[config.mk]
export PLATFORM = asap7
export DESIGN_NAME = char_stream_feeder_flat
export DESIGN_NICKNAME = d
export VERILOG_FILES = /design/src/rtl/char_stream_feeder_if.sv /design/src/rtl/char_stream_feeder.sv /design/src/flat_wrapper.sv
export SDC_FILE = /design/constraint.sdc
export NUM_CORES = 1
export LEC_CHECK = 0
export BUFFER_PORTS_ARGS = -buffer_cell BUFx2_ASAP7_75t_R
export CAP_MARGIN = 20
export CORE_ASPECT_RATIO = 0.75
export CORE_MARGIN = 3
export CORE_UTILIZATION = 40
export CORNER = TC
export CTS_CLUSTER_DIAMETER = 30
export DETAILED_ROUTE_END_ITERATION = 12
export GPL_TIMING_DRIVEN = 1
export PLACE_DENSITY_LB_ADDON = 0.2
export REMOVE_ABC_BUFFERS = 1
export SLEW_MARGIN = 20
export SYNTH_ARGS = -nofsm -noshare
export SYNTH_HDL_FRONTEND = slang
export SYNTH_SLANG_ARGS = --single-unit
[constraint.sdc]
# times in ps, capacitances in fF
create_clock -name clk -period 400 [get_ports clk]
set_input_delay 20 -clock clk [delete_from_list [all_inputs] [get_ports clk]]
set_output_delay 20 -clock clk [all_outputs]
set_load 0.5 [all_outputs]
[src/rtl/char_stream_feeder_if.sv]
// Host-side and parser-side signal bundle for char_stream_feeder.
// master = host/parser environment, slave = the feeder.
interface char_stream_feeder_if #(
  parameter int ADDR_W = 4
);
  logic [6:0]      in_char;
  logic            in_valid;
  logic            in_ready;
  logic            out_en;
  logic            flush;
  logic [6:0]      ascii_char;
  logic            char_valid;
  logic            eos;
  logic [ADDR_W:0] fifo_count;
  logic            illegal_char;

  modport master (
    output in_char,
    output in_valid,
    output out_en,
    output flush,
    input  in_ready,
    input  ascii_char,
    input  char_valid,
    input  eos,
    input  fifo_count,
    input  illegal_char
  );

  modport slave (
    input  in_char,
    input  in_valid,
    input  out_en,
    input  flush,
    output in_ready,
    output ascii_char,
    output char_valid,
    output eos,
    output fifo_count,
    output illegal_char
  );
endinterface

[src/rtl/char_stream_feeder.sv]
// Normalising ASCII FIFO feeding the if/else parser, one char per emit slot.
// Define FEEDER_CASE_FOLD_EN to store 'A'..'Z' as lowercase.
module char_stream_feeder #(
  parameter int DEPTH  = 16,
  parameter int ADDR_W = 4,
  parameter int GAP    = 0
) (
  input  logic                 clk,
  input  logic                 rst,
  char_stream_feeder_if.slave  bus
);
  localparam int GW  = (GAP > 2) ? $clog2(GAP) : 1;
  localparam int GM1 = (GAP > 0) ? GAP - 1 : 0;

  typedef enum logic [1:0] {
    S_IDLE,
    S_EMIT,
    S_GAP
  } state_t;

  logic [6:0]        r_mem [DEPTH];
  logic [ADDR_W-1:0] r_wptr;
  logic [ADDR_W-1:0] r_rptr;
  logic [ADDR_W:0]   r_count;
  state_t            r_state;
  state_t            w_next;
  logic [GW-1:0]     r_gap;
  logic [6:0]        r_char;
  logic              r_valid;
  logic              r_eos;
  logic              r_ill;
  logic              r_last_ws;

  logic              w_ready;
  logic              w_accept;
  logic              w_silent;
  logic              w_ws;
  logic              w_illegal;
  logic              w_push;
  logic              w_pop;
  logic              w_gap_load;
  logic [6:0]        w_store;
  logic [6:0]        w_head;

  assign w_ready  = (r_count < (ADDR_W+1)'(DEPTH))
                 && !bus.flush;
  assign w_accept = bus.in_valid && w_ready;
  assign w_head   = r_mem[r_rptr];

  always_comb begin
    w_silent  = (bus.in_char == 7'h00)
             || (bus.in_char == 7'h0D);
    w_ws      = (bus.in_char == 7'h20)
             || (bus.in_char == 7'h09)
             || (bus.in_char == 7'h0A);
    w_illegal = !w_silent && !w_ws
             && ((bus.in_char < 7'h20)
             || (bus.in_char == 7'h7F));
    w_store   = w_ws ? 7'h20 : bus.in_char;
`ifdef FEEDER_CASE_FOLD_EN
    if (bus.in_char >= 7'h41 && bus.in_char <= 7'h5A)
      w_store = bus.in_char + 7'h20;
`endif
    // runs of whitespace collapse to one space
    w_push = w_accept && !w_silent && !w_illegal
          && (!w_ws || !r_last_ws);
  end

  assign w_pop = (r_state == S_IDLE) && bus.out_en
              && (r_count != '0);

  always_comb begin
    w_next     = r_state;
    w_gap_load = 1'b0;
    unique case (r_state)
      S_IDLE: begin
        if (w_pop)
          w_next = S_EMIT;
      end
      S_EMIT: begin
        if (GAP == 0) begin
          w_next = S_IDLE;
        end else begin
          w_next     = S_GAP;
          w_gap_load = 1'b1;
        end
      end
      S_GAP: begin
        if (r_gap == '0)
          w_next = S_IDLE;
      end
      default: w_next = S_IDLE;
    endcase
  end

  always_ff @(posedge clk) begin
    if (!rst)
      r_state <= S_IDLE;
    else if (bus.flush)
      r_state <= S_IDLE;
    else
      r_state <= w_next;
  end

  always_ff @(posedge clk) begin
    if (!rst)
      r_gap <= '0;
    else if (bus.flush)
      r_gap <= '0;
    else if (w_gap_load)
      r_gap <= GW'(GM1);
    else if (r_state == S_GAP && r_gap != '0)
      r_gap <= r_gap - GW'(1);
  end

  always_ff @(posedge clk) begin
    if (w_push)
      r_mem[r_wptr] <= w_store;
  end

  always_ff @(posedge clk) begin
    if (!rst || bus.flush) begin
      r_wptr  <= '0;
      r_rptr  <= '0;
      r_count <= '0;
    end else begin
      if (w_push)
        r_wptr <= r_wptr + ADDR_W'(1);
      if (w_pop)
        r_rptr <= r_rptr + ADDR_W'(1);
      unique case ({w_push, w_pop})
        2'b10:   r_count <= r_count + (ADDR_W+1)'(1);
        2'b01:   r_count <= r_count - (ADDR_W+1)'(1);
        default: r_count <= r_count;
      endcase
    end
  end

  // ascii_char keeps its last value across flush
  always_ff @(posedge clk) begin
    if (!rst) begin
      r_char  <= '0;
      r_valid <= 1'b0;
      r_eos   <= 1'b0;
    end else if (bus.flush) begin
      r_valid <= 1'b0;
      r_eos   <= 1'b0;
    end else if (w_pop) begin
      r_char  <= w_head;
      r_valid <= 1'b1;
      r_eos   <= (w_head == 7'h3B);
    end else begin
      r_valid <= 1'b0;
      r_eos   <= 1'b0;
    end
  end

  always_ff @(posedge clk) begin
    if (!rst)
      r_last_ws <= 1'b1;
    else if (bus.flush)
      r_last_ws <= 1'b1;
    else if (w_accept && w_ws)
      r_last_ws <= 1'b1;
    else if (w_push)
      r_last_ws <= 1'b0;
  end

  always_ff @(posedge clk) begin
    if (!rst)
      r_ill <= 1'b0;
    else if (w_accept && w_illegal)
      r_ill <= 1'b1;
  end

  assign bus.in_ready     = w_ready;
  assign bus.ascii_char   = r_char;
  assign bus.char_valid   = r_valid;
  assign bus.eos          = r_eos;
  assign bus.fifo_count   = r_count;
  assign bus.illegal_char = r_ill;

endmodule

[src/flat_wrapper.sv]
// flat-port wrapper written by rule: the top's interface ports become plain ports
module char_stream_feeder_flat 
#(
  parameter int DEPTH  = 16,
  parameter int ADDR_W = 4,
  parameter int GAP    = 0
)
  (clk, rst, bus_in_char, bus_in_valid, bus_out_en, bus_flush, bus_in_ready, bus_ascii_char, bus_char_valid, bus_eos, bus_fifo_count, bus_illegal_char);
  char_stream_feeder_if #(.ADDR_W(ADDR_W)) bus_i ();
  input  logic clk;
  input  logic rst;
  input wire logic [$bits(bus_i.in_char)-1:0] bus_in_char;
  input wire logic [$bits(bus_i.in_valid)-1:0] bus_in_valid;
  input wire logic [$bits(bus_i.out_en)-1:0] bus_out_en;
  input wire logic [$bits(bus_i.flush)-1:0] bus_flush;
  output wire logic [$bits(bus_i.in_ready)-1:0] bus_in_ready;
  output wire logic [$bits(bus_i.ascii_char)-1:0] bus_ascii_char;
  output wire logic [$bits(bus_i.char_valid)-1:0] bus_char_valid;
  output wire logic [$bits(bus_i.eos)-1:0] bus_eos;
  output wire logic [$bits(bus_i.fifo_count)-1:0] bus_fifo_count;
  output wire logic [$bits(bus_i.illegal_char)-1:0] bus_illegal_char;
  assign bus_i.in_char = bus_in_char;
  assign bus_i.in_valid = bus_in_valid;
  assign bus_i.out_en = bus_out_en;
  assign bus_i.flush = bus_flush;
  assign bus_in_ready = bus_i.in_ready;
  assign bus_ascii_char = bus_i.ascii_char;
  assign bus_char_valid = bus_i.char_valid;
  assign bus_eos = bus_i.eos;
  assign bus_fifo_count = bus_i.fifo_count;
  assign bus_illegal_char = bus_i.illegal_char;
  char_stream_feeder #(.DEPTH(DEPTH), .ADDR_W(ADDR_W), .GAP(GAP)) u_core (.clk(clk), .rst(rst), .bus(bus_i));
endmodule
== Word level (Yosys, flattened, before mapping) ==
Memory sizes are Yosys's and may differ from the RTL's. A register that Yosys moved wholly into a read port is not among the register bits.
Index checks and enable logic that the tools add are counted.

* Equality and inequality tests: 11
* Order comparisons: 2
* Add/subtract/negate cells: 5
* Bitwise gates (word level): 3
* Reduce and logical (&&, ||, !) cells: 33
* Mux-type cells: 10

{| class="wikitable"
|+ Operators by type and width
! cell !! count
|-
| 7-bit by 4-bit == test with 1-bit output, second input constant || 3
|-
| 7-bit by 6-bit == test with 1-bit output, second input constant || 2
|-
| 1-bit logical AND || 12
|-
| 5-bit one-hot mux with 2 select lines || 1
|-
| 4-bit by 1-bit adder with 4-bit output, second input constant || 2
|-
| 4-bit two-way mux || 2
|-
| 7-bit == test, second input constant || 1
|-
| 7-bit zero test || 1
|-
| 7-bit by 6-bit < comparator with 1-bit output, second input constant || 1
|-
| 7-bit two-way mux || 1
|-
| 1-bit zero test || 6
|-
| 1-bit logical OR || 6
|-
| 3-bit OR reduction || 2
|-
| 5-bit by 1-bit adder with 5-bit output, second input constant || 1
|-
| 5-bit < comparator, second input constant || 1
|-
| 5-bit nonzero test || 1
|-
| 5-bit by 1-bit subtractor with 5-bit output, second input constant || 1
|-
| 2-bit == test, second input constant || 2
|-
| 2-bit two-way mux || 2
|-
| 2-bit one-hot mux with 2 select lines || 1
|-
| 2-bit AND reduction || 2
|-
| 1-bit two-way mux || 3
|-
| 1-bit NOT || 3
|-
| 2-bit by 1-bit == test with 1-bit output, second input constant || 1
|-
| other kinds (6) || 6
|}

* Memory bits (writable): 112
* Memories: 1
* Input port bits: 12
* Word-level logic and storage cells: 75
* Output and inout bits: 16
* Bits in registers: 27

{| class="wikitable"
|+ Memory list
! memory !! words !! width !! rd ports !! clocked after Yosys merged registers in !! wr ports !! RTL line !! source
|-
| u_core.r_mem || 16 || 7 || 1 || 1 || 1 || char_stream_feeder.sv:21 || <nowiki>logic [6:0] r_mem [DEPTH];</nowiki>
|}

== Logic depth before layout (Yosys ltp) ==
* Word-level depth: 11
* Gate-level depth with buffers: 14
* Mapped depth without buffers: 12

== Worst setup path after synthesis ==
Ideal clock, no wire load.

* Path kind: input to register
* Start point: input bus_in_char[2]
* End point: register u_core.r_count[3] (netlist: u_core.bus.fifo_count[3])
* Buffers on the path: 2
* Setup slack: 41.8 ps
* Arrival: 340.3 ps
* Setup time: 17.9 ps
* Stages: 14
* Data required time: 382.1 ps
* Cells stage by stage: BUFx3 -> NAND3x1 -> OR4x1 -> OA21x2 -> OAI21x1 -> BUFx2 -> NAND2x1 -> MAJx2 -> INVx1 -> FAx1 -> INVx1 -> AND3x1 -> OA21x2 -> OA21x2

* Longest elaborated chain between the ends: 11
* Elaborated cells between the ends (all ways): 24
* Classes of those cells: 1 x order compare; 7 x eq/ne; 1 x mux; 15 x reduce/logical

{| class="wikitable"
|+ Ends and longest elaborated chain
! element !! RTL line !! source
|-
| from (decl) || flat_wrapper.sv:12 || <nowiki>input wire logic [$bits(bus_i.in_char)-1:0] bus_in_char;</nowiki>
|-
| parallel branches: the longest is 8 deep, another holds 7-bit by 6-bit < comparator with 1-bit output || - ||
|-
| 1-bit logical AND * || char_stream_feeder.sv:66 || <nowiki>&& (!w_ws || !r_last_ws);</nowiki>
|-
| 2-bit by 1-bit == test with 1-bit output or 2-bit == test (tied branches) || char_stream_feeder.sv:131 || <nowiki>unique case ({w_push, w_pop})</nowiki>
|-
| 5-bit one-hot mux with 2 select lines or 2-bit nonzero test (tied branches) || - ||
|-
| to (signal assigned) || char_stream_feeder.sv:132 || <nowiki>2'b10: r_count <= r_count + (ADDR_W+1)'(1);</nowiki>
|-
| to (signal assigned) || char_stream_feeder.sv:133 || <nowiki>2'b01: r_count <= r_count - (ADDR_W+1)'(1);</nowiki>
|-
| to (signal assigned) || char_stream_feeder.sv:134 || <nowiki>default: r_count <= r_count;</nowiki>
|-
| to (decl) || char_stream_feeder.sv:24 || <nowiki>logic [ADDR_W:0] r_count;</nowiki>
|}

Mark *: on every way between the ends.
A chain may end at the register's enable or synchronous reset.

== Worst setup path in the final report ==
* Start point: register u_core.r_count[4] (netlist: u_core.bus.fifo_count[4])
* End point: memory u_core.r_mem[15][1]

* Longest elaborated chain between the ends: 8

{| class="wikitable"
|+ Ends and longest elaborated chain
! element !! RTL line !! source
|-
| 5-bit < comparator || char_stream_feeder.sv:45 || <nowiki>assign w_ready = (r_count < (ADDR_W+1)'(DEPTH))</nowiki>
|-
| 1-bit logical AND || char_stream_feeder.sv:46 || <nowiki>&& !bus.flush;</nowiki>
|-
| 1-bit logical AND || char_stream_feeder.sv:47 || <nowiki>assign w_accept = bus.in_valid && w_ready;</nowiki>
|-
| 1-bit logical AND (2 in a row) || char_stream_feeder.sv:65 || <nowiki>w_push = w_accept && !w_silent && !w_illegal</nowiki>
|-
| 1-bit logical AND || char_stream_feeder.sv:66 ||
|-
| 1-bit two-way mux || char_stream_feeder.sv:117 || <nowiki>if (w_push)</nowiki>
|-
| 1-bit two-way mux (implied by the code) || char_stream_feeder.sv:118 || <nowiki>r_mem[r_wptr] <= w_store;</nowiki>
|-
| to (decl) || char_stream_feeder.sv:21 ||
|}

No other way between the ends.

==> flow_metrics.py <==
metrics = {
    "status": {
        "status": "finished clean",
    },
    "synthesis": {
        "synthCells": 796,
        "ys_ff_latch": 141,
        "synth_compound_area_share_pct": 22.8,
        "synth_area_leader_cell": "DFFHQNx1",
        "synthesis.area_sq_um": 99.3,
        "async_flop_share_pct": 0,
        "synth_comb_area_leader": "simple AND/OR/NAND/NOR gates",
        "synth_fa_ha_area_share_pct": 0.338,
        "synth_area_per_cell_sq_um": 0.125,
        "synth_xor_area_share_pct": 0.999,
        "synth_top_area_share_pct": 41.4,
        "synthFlopType": "DFFHQNx1",
        "synth_warnings": 1,
        "ys_top_cells_by_area": "DFFHQNx1 (41%), NAND2x1 (8.9%), AO21x1 (8.4%)",
        "yosysSeqAreaShare_pct": 41.4,
        "ys_types": 35,
        "yosys.area_share.simple_pct": 25.8,
    },
    "pwr": {
        "p_leak_nw": 111,
        "ir_worst_vdd_v": 0.00272,
        "total_power_mw": 1.03,
        "p_per_area_nw_per_um2": 9490,
    },
    "placed_design": {
        "gp_congestion": 0.561,
        "dpl.hpwl_um": 1490,
        "io_buffers": 27,
        "dpl_cell_area_sq_um": 101,
        "dp.cells": 886,
    },
    "setup_path": {
        "worstRegToRegCells": 7,
        "cp-end-kind": "flip-flop",
        "r2r-end": "u_core.r_mem[15][1]",
        "critical_path_class": "reg -> reg",
        "critPathMaxFanout": 21,
        "startpoint_type": "flip-flop",
        "rr_startpoint": "u_core.bus.fifo_count[4]",
        "cp.required_ps": 470,
        "crit_arrival_ps": 433,
        "critPathLaunch": "u_core.bus.fifo_count[4]",
        "reg2reg_slack_ps": 37,
        "endpoint": "u_core.r_mem[15][1]",
    },
    "sta": {
        "worstMarginPinSlew_ps": 133,
        "relSlewSlack_pct": 58.4,
        "setup_viol": 0,
        "finalHoldViolations": 0,
        "fmax_mhz": 2750,
        "skew_ps": 5.82,
        "finalCriticalPeriod_ps": 363,
        "rsz0062_at_grt": "false",
        "period_share_pct": 90.8,
        "drv_slew": 0,
    },
    "floorplan": {
        "dieArea_sq_um": 475,
        "die_w_um": 24.2,
        "core_sq_um": 240,
        "ios": 28,
        "initial_core_util_pct": 41.4,
        "dieHeight_um": 19.6,
        "row_count": 49,
    },
    "clock_tree": {
        "post-cts-setup-buffers": 0,
        "cts.clk_slew.worst_paths_ps": 17,
        "clk_path_buf_depth": 2,
        "clock_latency_ps": 86,
        "cts_resized": 0,
        "cts.sinks": 141,
        "cts_buffers": 17,
        "tritoncts": "done",
        "clock-root-buffer": "BUFx4",
        "htree_levels": 4,
    },
    "finish": {
        "utilization_pct": 45.1,
        "drive_gt1_share_pct": 32.0,
        "final_cells": 928,
        "final_area_sq_um": 108,
        "insertedDiodeCount": 0,
        "nets": 830,
        "syn_to_final_growth_pct": 9.09,
    },
    "routing": {
        "via_per_inst": 7.28,
        "wire_per_inst_um": 2.32,
        "firstDrtPassIters": 3,
        "vias": 6754,
        "wirelength_m2_um": 997,
        "drt_iter0_markers": 183,
        "drcViolationCount": 0,
        "wl_m3_um": 950,
        "routed_wl_um": 2160,
        "dr_wl_m4_um": 163,
        "ant_nets": 0,
    },
    "global_route": {
        "grt-ovfl-total": 0,
        "grt_max_degree": 50,
        "grtUsageTotal_pct": 5.43,
        "grt_pass1_wl_um": 3260,
        "grt_pass1_vias": 6092,
    },
    "hold_path": {
        "min_from": "bus_in_char[6]",
        "hp-class": "in -> reg",
    },
    "flow_run": {
        "maxCapViolCount": 0,
    },
}
## synthesized netlist by cell type, types with 3 or more instances
master / n
BUFx2: 33
OR5x1: 4
OR2x2: 11
OA21x2: 60
XNOR2x2: 3
OA211x2: 53
AND2x2: 39
NOR2x1: 53
BUFx6f: 7
AND4x2: 3
DFFHQNx1: 141
OR4x1: 9
OR3x1: 26
AND3x1: 17
NAND2x1: 101
OAI21x1: 5
INVx1: 96
AND4x1: 5
AO21x1: 95
AND5x2: 4
BUFx3: 10
AO21x2: 4
## repair_timing
| action | CTS | global route |
|---|---|---|
| endpoints found under the setup margin | 0 | 0 |
| endpoints found under the hold margin | 26 | 0 |
| hold buffers | 10 | 0 |
## critical path: stages, from the launching register on
cell and delay [ps]:
DFFHQNx1 75, AND3x1 37, AND2x2 26, OAI21x1 16, BUFx3 36, OR5x1 98
NAND2x1 26, OA21x2 25
## through the flow
step	hold slack (ps)	setup WS, ps	setup TNS [ps]
floorplan	23.1	-184	-1159
global placement	46.7	41.0	0
detailed placement	46.5	33.2	0
CTS	1.01	42.9	0
global route	1.89	26.3	0
finish	3.87	36.8	0
## metal layers
layer | track usage (%) | part of all wire [%]
M2 | 13.7 | 46
M3 | 9.73 | 44
M4 | 1.72 | 7.6
M5 | 1.28 | 2.1
M6 | 0 | 0
M7 | 0 | 0
## power breakdown
group / switching [mW] / internal, mW / total [mW]
registers: 0.00815 / 0.439 / 0.447
logic: 0.0447 / 0.0444 / 0.0891
clock network: 0.172 / 0.319 / 0.491
## registers in the layout, indices dropped and copies added (netlist names), named ones only
name / flops
u_core.r_mem: 112
u_core.bus.ascii_char: 7
u_core.bus.fifo_count: 5
u_core.r_rptr: 4
u_core.r_wptr: 4
u_core.bus.char_valid: 1
u_core.bus.eos: 1
u_core.bus.illegal_char: 1
u_core.r_last_ws: 1
u_core.r_state: 1
## layout by cell type, fill, tap and decap left out, drive strengths merged, types with 2 or more instances in the layout
cell type / count
AND5: 5
OR3: 26
BUF: 81
OA21: 60
OAI21: 5
AOI211: 2
DFFHQN: 141
NAND2: 101
AND2: 39
OA211: 53
AOI21: 2
OAI22: 2
XNOR2: 5
AND4: 8
OR5: 4
INV: 100
OR2: 11
AO21: 99
AND3: 17
OR4: 10
NOR2: 53
## area by class of cell
cell class	count	area [sq um]
clock buffer	28	6.07
clock inverter	4	0.292
fill	1166	132
inverter	96	4.20
multi-input combinational	508	49.5
sequential	141	41.1
tap	98	2.86
timing repair buffer	53	4.21
## kinds of logic after synthesis
family | count (synthesis)
adders and majority gates | 2
AOI/OAI and AO/OA | 224
and+or+nand+nor | 276
buffers and inverters | 147
DFF | 141
xor gates and xnor gates | 6
## how the worst min path moves through the flow
| stage | end | depth (start not counted) |
|---|---|---|
| 4_1_cts | u_core.r_mem[14][6] | 3 |
| 5_1_grt | u_core.r_mem[12][6] | 3 |
| 3_3_place_gp | u_core.bus.illegal_char | 2 |
| 2_1_floorplan | u_core.bus.illegal_char | 1 |
| 6_report | u_core.r_mem[14][6] | 3 |
| 3_5_place_dp | u_core.bus.illegal_char | 2 |
Power figures use the tool's default switching activity.
